--- src/rtl/register_demultiplexer.sv ---
// register_demultiplexer
// Write-side steering of the ALU result bus. A 2-bit destination code routes
// data_in to register A, register B, a valid/ready output port, or the
// program-counter load path. Every write lands on the rising edge where we=1
// and is visible on the outputs right after that edge.
//
// The output port holds a single entry. While it is FULL and the device is not
// ready, a further port write is refused and busy tells the decoder to hold
// sel/data_in/we. Register and PC writes never stall.

module register_demultiplexer #(
    parameter int WIDTH = 4
) (
    input  logic             clk,
    input  logic             reset,
    input  logic [WIDTH-1:0] data_in,
    input  logic [1:0]       sel,
    input  logic             we,
    output logic             busy,
    output logic [WIDTH-1:0] reg_a,
    output logic [WIDTH-1:0] reg_b,
    output logic [WIDTH-1:0] out_data,
    output logic             out_valid,
    input  logic             out_ready,
    output logic             pc_load,
    output logic [WIDTH-1:0] pc_addr
);

    // Destination codes driven by the instruction decoder.
    localparam logic [1:0] SEL_REG_A = 2'd0;
    localparam logic [1:0] SEL_REG_B = 2'd1;
    localparam logic [1:0] SEL_PORT  = 2'd2;
    localparam logic [1:0] SEL_PC    = 2'd3;

    // Output port occupancy: EMPTY has nothing to deliver, FULL holds out_data.
    typedef enum logic {
        PORT_EMPTY = 1'b0,
        PORT_FULL  = 1'b1
    } port_state_t;

    port_state_t      port_state_q, port_state_d;
    logic [WIDTH-1:0] out_data_q,   out_data_d;
    logic [WIDTH-1:0] reg_a_q,      reg_a_d;
    logic [WIDTH-1:0] reg_b_q,      reg_b_d;
    logic             pc_load_q,    pc_load_d;
    logic [WIDTH-1:0] pc_addr_q,    pc_addr_d;

    logic write_a;
    logic write_b;
    logic write_port;
    logic write_pc;
    logic port_stall;

    // Decode the write strobe into one request per destination, and flag the
    // single case where a port write has to wait for the device.
    always_comb begin
        write_a    = we && (sel == SEL_REG_A);
        write_b    = we && (sel == SEL_REG_B);
        write_port = we && (sel == SEL_PORT);
        write_pc   = we && (sel == SEL_PC);
        port_stall = write_port && (port_state_q == PORT_FULL) && !out_ready;
    end

    // Registers A and B simply capture data_in when addressed.
    always_comb begin
        reg_a_d = reg_a_q;
        reg_b_d = reg_b_q;
        if (write_a) begin
            reg_a_d = data_in;
        end
        if (write_b) begin
            reg_b_d = data_in;
        end
    end

    // PC load: the pulse is rebuilt every cycle so it can only last one cycle
    // per write, while the address is kept until the next PC write.
    always_comb begin
        pc_load_d = write_pc;
        pc_addr_d = pc_addr_q;
        if (write_pc) begin
            pc_addr_d = data_in;
        end
    end

    // Output port next state. A delivery (FULL and ready) and a new write may
    // happen on the same edge, in which case the port refills and stays FULL.
    // out_data keeps its last value after draining.
    always_comb begin
        port_state_d = port_state_q;
        out_data_d   = out_data_q;
        unique case (port_state_q)
            PORT_EMPTY: begin
                if (write_port) begin
                    out_data_d   = data_in;
                    port_state_d = PORT_FULL;
                end
            end
            PORT_FULL: begin
                if (out_ready) begin
                    if (write_port) begin
                        out_data_d   = data_in;
                        port_state_d = PORT_FULL;
                    end else begin
                        port_state_d = PORT_EMPTY;
                    end
                end
            end
            default: begin
                port_state_d = PORT_EMPTY;
            end
        endcase
    end

    // State register for all destinations; reset discards any pending output.
    always_ff @(posedge clk or posedge reset) begin
        if (reset) begin
            port_state_q <= PORT_EMPTY;
            out_data_q   <= '0;
            reg_a_q      <= '0;
            reg_b_q      <= '0;
            pc_load_q    <= 1'b0;
            pc_addr_q    <= '0;
        end else begin
            port_state_q <= port_state_d;
            out_data_q   <= out_data_d;
            reg_a_q      <= reg_a_d;
            reg_b_q      <= reg_b_d;
            pc_load_q    <= pc_load_d;
            pc_addr_q    <= pc_addr_d;
        end
    end

    // Drive the ports from the state registers; busy is the live stall flag.
    always_comb begin
        busy      = port_stall;
        reg_a     = reg_a_q;
        reg_b     = reg_b_q;
        out_data  = out_data_q;
        out_valid = (port_state_q == PORT_FULL);
        pc_load   = pc_load_q;
        pc_addr   = pc_addr_q;
    end

endmodule

--- config.mk ---
export PLATFORM = ihp-sg13g2
export DESIGN_NAME = register_demultiplexer
export DESIGN_NICKNAME = d
export VERILOG_FILES = /design/src/rtl/register_demultiplexer.sv
export SDC_FILE = /design/constraint.sdc
export NUM_CORES = 1
export LEC_CHECK = 0
export BUFFER_PORTS_ARGS = -buffer_cell sg13g2_buf_2
export CORE_AREA = 20 20 83 86
export DETAILED_ROUTE_END_ITERATION = 8
export DIE_AREA = 0 0 103 106
export HOLD_SLACK_MARGIN = 0.06
export PLACE_DENSITY_LB_ADDON = 0.2
export RECOVER_POWER = 25
export SETUP_SLACK_MARGIN = 0.15
export SYNTH_ARGS = -nofsm -noshare
export SYNTH_HDL_FRONTEND = slang
export SYNTH_SLANG_ARGS = --single-unit
--- constraint.sdc ---
create_clock -name clk -period 1.2 [get_ports clk]
set_clock_uncertainty 0.2 [all_clocks]
set_input_delay 0.06 -clock clk [delete_from_list [all_inputs] [get_ports clk]]
set_output_delay 0.06 -clock clk [all_outputs]
set_load 0.02 [all_outputs]
==> results of run 1 <==
[path summary, 6_finish.rpt]
check | cells after the start | slack, ns | endpoint
max | 4 | 0.21 | pc_addr[0]$_DFFE_PP0P_
min | 3 | -0.03 | reg_b[2]$_DFFE_PP0P_
max reg2reg | 3 | 0.25 | out_data[1]$_DFFE_PP0P_
min reg2reg | 1 | 0.12 | out_data[0]$_DFFE_PP0P_
max in group clk | 4 | 0.23 | busy
min in group asynchronous | 3 | 0.35 | reg_a[1]$_DFFE_PP0P_
[per-stage QoR]
| step | cell area (um^2) | total power [W] |
|---|---|---|
| 2_1_floorplan | 1290 | 0.00111 |
| 3_3_place_gp | 1560 | 0.00122 |
| 3_5_place_dp | 1560 | 0.00123 |
| 4_1_cts | 1730 | 0.00145 |
| 5_1_grt | 1740 | 0.00149 |
| 6_report | 1740 | 0.00144 |
[routing by layer]
metal	GRT usage, %	vias up	wire length, um
Metal3	5.83	0	1150
Metal4	0	0	0
Metal5	0	-	0
Metal2	8.78	192	1460
Metal1	-	265	-
[cells by family after synthesis]
family                 after synthesis  synth area share (%)
AND/OR/NAND/NOR                      8                  7.02
multiplexers                        16                  22.5
buffers and inverters                5                  2.25
flip-flops                          18                  68.3
[layout by cell type, fill, tap and decap left out, types with 6 or more instances in the layout]
cell type and n:
buf_2 28, dfrbpq_1 18, mux2_1 16, buf_1 9
dlygate4sd3_1 7, inv_1 6
[flip-flops by register name (all words and copies together) (netlist names)]
name / count
pc_addr: 4
pc_load: 1
reg_b: 4
out_valid: 1
out_data: 4
reg_a: 4
[layout make-up]
class / count / area (um^2) / area share (%)
sequential: 18 / 882 / 50.8
timing repair buffer: 40 / 403 / 23.2
multi-input combinational: 24 / 374 / 21.5
clock buffer: 5 / 45.4 / 2.61
inverter: 4 / 21.8 / 1.25
clock inverter: 2 / 10.9 / 0.627
[worst min-delay path, stage by stage]
cell and delay, ns:
buf_2 0.07, nor3_2 0.07, mux2_1 0.13
[power by group through the flow]
stage          Combinational, W  Sequential [W]  Clock, W
5_1_grt                0.000273        0.000975  0.000245
3_5_place_dp           0.000248        0.000979         0
4_1_cts                0.000262        0.000968  0.000223
2_1_floorplan         0.0000728         0.00103         0
3_3_place_gp           0.000245        0.000979         0
6_report               0.000253        0.000965  0.000217
[what timing repair did]
action / CTS / global route
hold buffers: 7 / 1
resized for setup: 0 / 1
setup buffers: 0 / 1
endpoints found under the setup margin: 0 / 1
hold endpoints to repair: 22 / 9
==> impl_metrics.json, run 1 <==
{
  "p_comb_share_pct": 17.7,
  "status": "finished, violations left",
  "reg2reg_from": "out_valid$_DFF_PP0_",
  "cts_inserted_buffers": 5,
  "critical_path.startpoint": "reset",
  "synthFlopType": "dfrbpq_1",
  "row_count": 16,
  "max_freq_mhz": 1010,
  "switching_share_pct": 20.0,
  "fin_crit_sh_pct": 82.6,
  "clk_latency_ns": 0.18,
  "diodes": 0,
  "syn_area_per_cell_um2": 27.5,
  "first_pass_iters": 3,
  "cpPeakStageDelay_ns": 0.36,
  "routed_wl_um": 2600,
  "synthesis.nets": 57,
  "root_buffer": "buf_2",
  "synth_top_area_cell": "dfrbpq_1",
  "cts_tree": "built",
  "grt_setup_unrepaired": "yes",
  "via_count": 457,
  "arrival_ns": 0.81,
  "hold_class": "in -> reg",
  "htreeDepth": 2,
  "cp-end-kind": "asynchronous set/reset pin",
  "grt_max_degree": 9,
  "path_class": "in -> async",
  "die_w_um": 103,
  "drv_fanout": 0,
  "fin_cells": 93,
  "p_seq_share_pct": 67.2,
  "clock-sinks": 18,
  "fillers": 226,
  "track_usage_pct": 3.54,
  "die_y_um": 106,
  "worstPathMaxFanout": 6,
  "holdWs_ns": -0.0282,
  "antenna_violating_nets_post_route": 0,
  "die_area_um2": 10900,
  "synthMostInstantiatedCell": "dfrbpq_1",
  "setup_ws_ns": 0.209,
  "io_pins": 29,
  "cpLargestDelayFamily": "buffers and inverters",
  "setup_violations": 0,
  "cts_buffer_depth": 2,
  "internal_power_w": 0.00115,
  "ys_seq_area_share_pct": 68.3,
  "ys_types": 11,
  "hold_viol_final": 4,
  "ys_warn_count": 1,
  "hp-start": "sel[1]",
  "dp_slack_ns": 0.198,
  "worstMarginPinSlew_ns": 0.423,
  "nWellTaps": 0,
  "drv_slew": 0,
  "grt_pass1_vias": 537,
  "power.switching_w": 0.000286,
  "grt_pass1_wl_um": 3900,
  "finalNetCount": 103,
  "powerDensity_nw_per_um2": 827,
  "dp_cells": 77,
  "core_area_um2": 3770,
  "path_clk_slew_ns": 0.06,
  "netlist_instances": 47,
  "grt_overflow_total": 0,
  "synth_seq_cells": 18,
  "wire_per_inst_um": 28.0,
  "cp-start-kind": "input pin",
  "place_congestion": 0.507,
  "slowest_stage": "dlygate4sd3_1",
  "netlist_area_um2": 1290,
  "viasPerCell": 4.91,
  "clkPwrFrac_pct": 15.1,
  "dp_hpwl_um": 1980,
  "cp_cell_sequence": "dlygate4sd3_1, buf_2, inv_1, buf_1",
  "leakagePower_nw": 138,
  "crit_buf_inv": 4,
  "layout_min_cycle_time_ns": 0.991,
  "synth_common_cells": "dfrbpq_1, mux2_1, inv_1, nor3_2",
  "initial_utilization_pct": 34.2,
  "drc": 0,
  "utilization_pct": 46.0,
  "io_buffers": 28,
  "crit_required_ns": 1.02,
  "drtIter0Drc": 14,
  "drive_gt1_share_pct": 32.3,
  "slew_headroom_pct": 83.1,
  "syn_to_final_growth_pct": 34.4,
  "ir_drop_uv": 3660,
  "antenna_found_initial": 0,
  "maxCapViolCount": 0,
  "synth_top_area_share_pct": 68.3,
  "violations": "hold timing",
  "setup_tns_ns": 0,
  "ys_top_cells_by_area": "dfrbpq_1, mux2_1, nor3_2"
}
(Power assumes the default switching activity.)
==> run 2: changes to the inputs <==
==> constraint.sdc (replaced) <==
create_clock -name clk -period 1 [get_ports clk]
set_clock_uncertainty 0.2 [all_clocks]
set_input_delay 0.05 -clock clk [delete_from_list [all_inputs] [get_ports clk]]
set_output_delay 0.05 -clock clk [all_outputs]
set_load 0.02 [all_outputs]
==> impl_metrics.json, run 2 (synthesized netlist as in run 1, its figures left out) <==
{
  "status": "finished, violations left",
  "violations": "hold timing",
  "drive_gt1_share_pct": 42.1,
  "cpLargestDelayFamily": "simple AND/OR/NAND/NOR gates",
  "grt_use_metal2_pct": 8.69,
  "grt_setup_unrepaired": "yes",
  "critical_path.startpoint": "out_valid$_DFF_PP0_",
  "drc": 0,
  "reg2reg_from": "out_valid$_DFF_PP0_",
  "cp_cell_sequence": "nand2b_2, nor2b_2, mux2_1",
  "row_count": 16,
  "top_usage_layer": "Metal2",
  "maxCapViolCount": 0,
  "io_buffers": 28,
  "metal3_usage_pct": 5.83,
  "final_cell_mix": "buf_2, dfrbpq_1, mux2_1, buf_1, inv_1",
  "die_y_um": 106,
  "worstMarginPinSlew_ns": 0.227,
  "layout_min_cycle_time_ns": 0.940,
  "diodes": 0,
  "path_clk_slew_ns": 0.06,
  "cts_tree": "built",
  "hp-start": "sel[0]",
  "dp_hpwl_um": 1930,
  "hold_class": "in -> reg",
  "grt_max_degree": 9,
  "die_area_um2": 10900,
  "grt_pass1_vias": 555,
  "antenna_found_initial": 0,
  "routed_wl_um": 2540,
  "cts_inserted_buffers": 5,
  "initial_utilization_pct": 34.2,
  "drv_slew": 0,
  "path_class": "reg -> reg",
  "setup_ws_ns": 0.0601,
  "htreeDepth": 2,
  "wire_per_inst_um": 26.7,
  "fin_crit_sh_pct": 94.0,
  "setup_violations": 0,
  "crit_buf_inv": 0,
  "slowest_stage": "dfrbpq_2",
  "dp_slack_ns": 0.0477,
  "worstPathMaxFanout": 4,
  "core_area_um2": 3770,
  "place_congestion": 0.510,
  "setup_tns_ns": 0,
  "antenna_violating_nets_post_route": 0,
  "leakagePower_nw": 137,
  "grt_pass1_wl_um": 3870,
  "rr_worst_depth": 3,
  "drv_fanout": 0,
  "io_pins": 29,
  "cp-start-kind": "register",
  "cpPeakStageDelay_ns": 0.20,
  "slew_headroom_pct": 91.0,
  "grt_util_metal4_pct": 0,
  "clock-sinks": 18,
  "final_common_cell": "buf_2",
  "powerDensity_nw_per_um2": 976,
  "clk_latency_ns": 0.19,
  "cp-end-kind": "register",
  "crit_required_ns": 0.87,
  "hold_path_depth": 3,
  "wl_metal4_um": 0,
  "hold_viol_final": 6,
  "arrival_ns": 0.81,
  "cts_buffer_depth": 2,
  "wl_metal3_um": 1220,
  "max_freq_mhz": 1060,
  "drtIter0Drc": 14,
  "root_buffer": "buf_2",
  "grt_overflow_total": 0,
  "die_w_um": 103,
  "holdWs_ns": -0.0441,
  "track_usage_pct": 3.53,
  "ir_drop_uv": 6030,
  "syn_to_final_growth_pct": 38.1,
  "wl_metal2_um": 1320,
  "first_pass_iters": 3,
  "finalNetCount": 104,
  "nWellTaps": 0,
  "via_count": 489,
  "viasPerCell": 5.15,
  "crit_cells": 3
}
-- run 2: layer usage --
metal / up-vias / share of wire [%]
Metal2: 222 / 52
Metal5: - / 0
Metal1: 267 / -
Metal3: 0 / 48
Metal4: 0 / 0
-- run 2: final cells by class --
type | instances | area, um^2
Multi-Input combinational cell | 24 | 390
Inverter | 4 | 21.8
Timing Repair Buffer | 41 | 425
Clock inverter | 2 | 10.9
Fill cell | 219 | 1990
Sequential cell | 18 | 884
Clock buffer | 6 | 52.6
-- run 2: report_power, final --
| group | internal (W) | switching (W) |
|---|---|---|
| clock network | 0.000116 | 0.000161 |
| registers | 0.00112 | 0.0000394 |
| logic | 0.000158 | 0.000147 |
| total | 0.00139 | 0.000348 |
-- run 2: path summary, 6_finish.rpt --
check | endpoint | slack [ns]
min in group asynchronous | reg_a[3]$_DFFE_PP0P_ | 0.13
worst min-delay path | reg_a[3]$_DFFE_PP0P_ | -0.04
worst min register to register | reg_b[3]$_DFFE_PP0P_ | 0.12
worst max-delay path | out_data[3]$_DFFE_PP0P_ | 0.06
worst max register to register | out_data[3]$_DFFE_PP0P_ | 0.06
max in group asynchronous | pc_load$_DFF_PP0_ | 0.29
-- run 2: through the flow --
| stage | total power, W | instances | util (%) | cell area, um^2 | hold slack, ns |
|---|---|---|---|---|---|
| global route | 0.00181 | 95 | 47.3 | 1780 | -0.0567 |
| CTS | 0.00176 | 94 | 46.3 | 1750 | -0.139 |
| detailed placement | 0.00148 | 79 | 42.4 | 1600 | 0.0668 |
| global placement | 0.00147 | 79 | 42.4 | 1600 | 0.0608 |
| finish | 0.00174 | 95 | 47.3 | 1780 | -0.0441 |
| floorplan | 0.00133 | 47 | - | 1290 | -0.0209 |
-- run 2: worst register-to-register path, stage delays in order, from the launching register on --
cell,delay [ns]
dfrbpq_2,0.20
nand2b_2,0.04
nor2b_2,0.19
mux2_1,0.19
-- run 2: repair_timing --
action	4_1_cts	5_1_grt
setup buffers	3	0
endpoints found under the setup margin	5	5
pin swaps	1	1
endpoints found under the hold margin	20	31
cloned	0	0
hold buffers	4	1
gates resized for setup	0	3
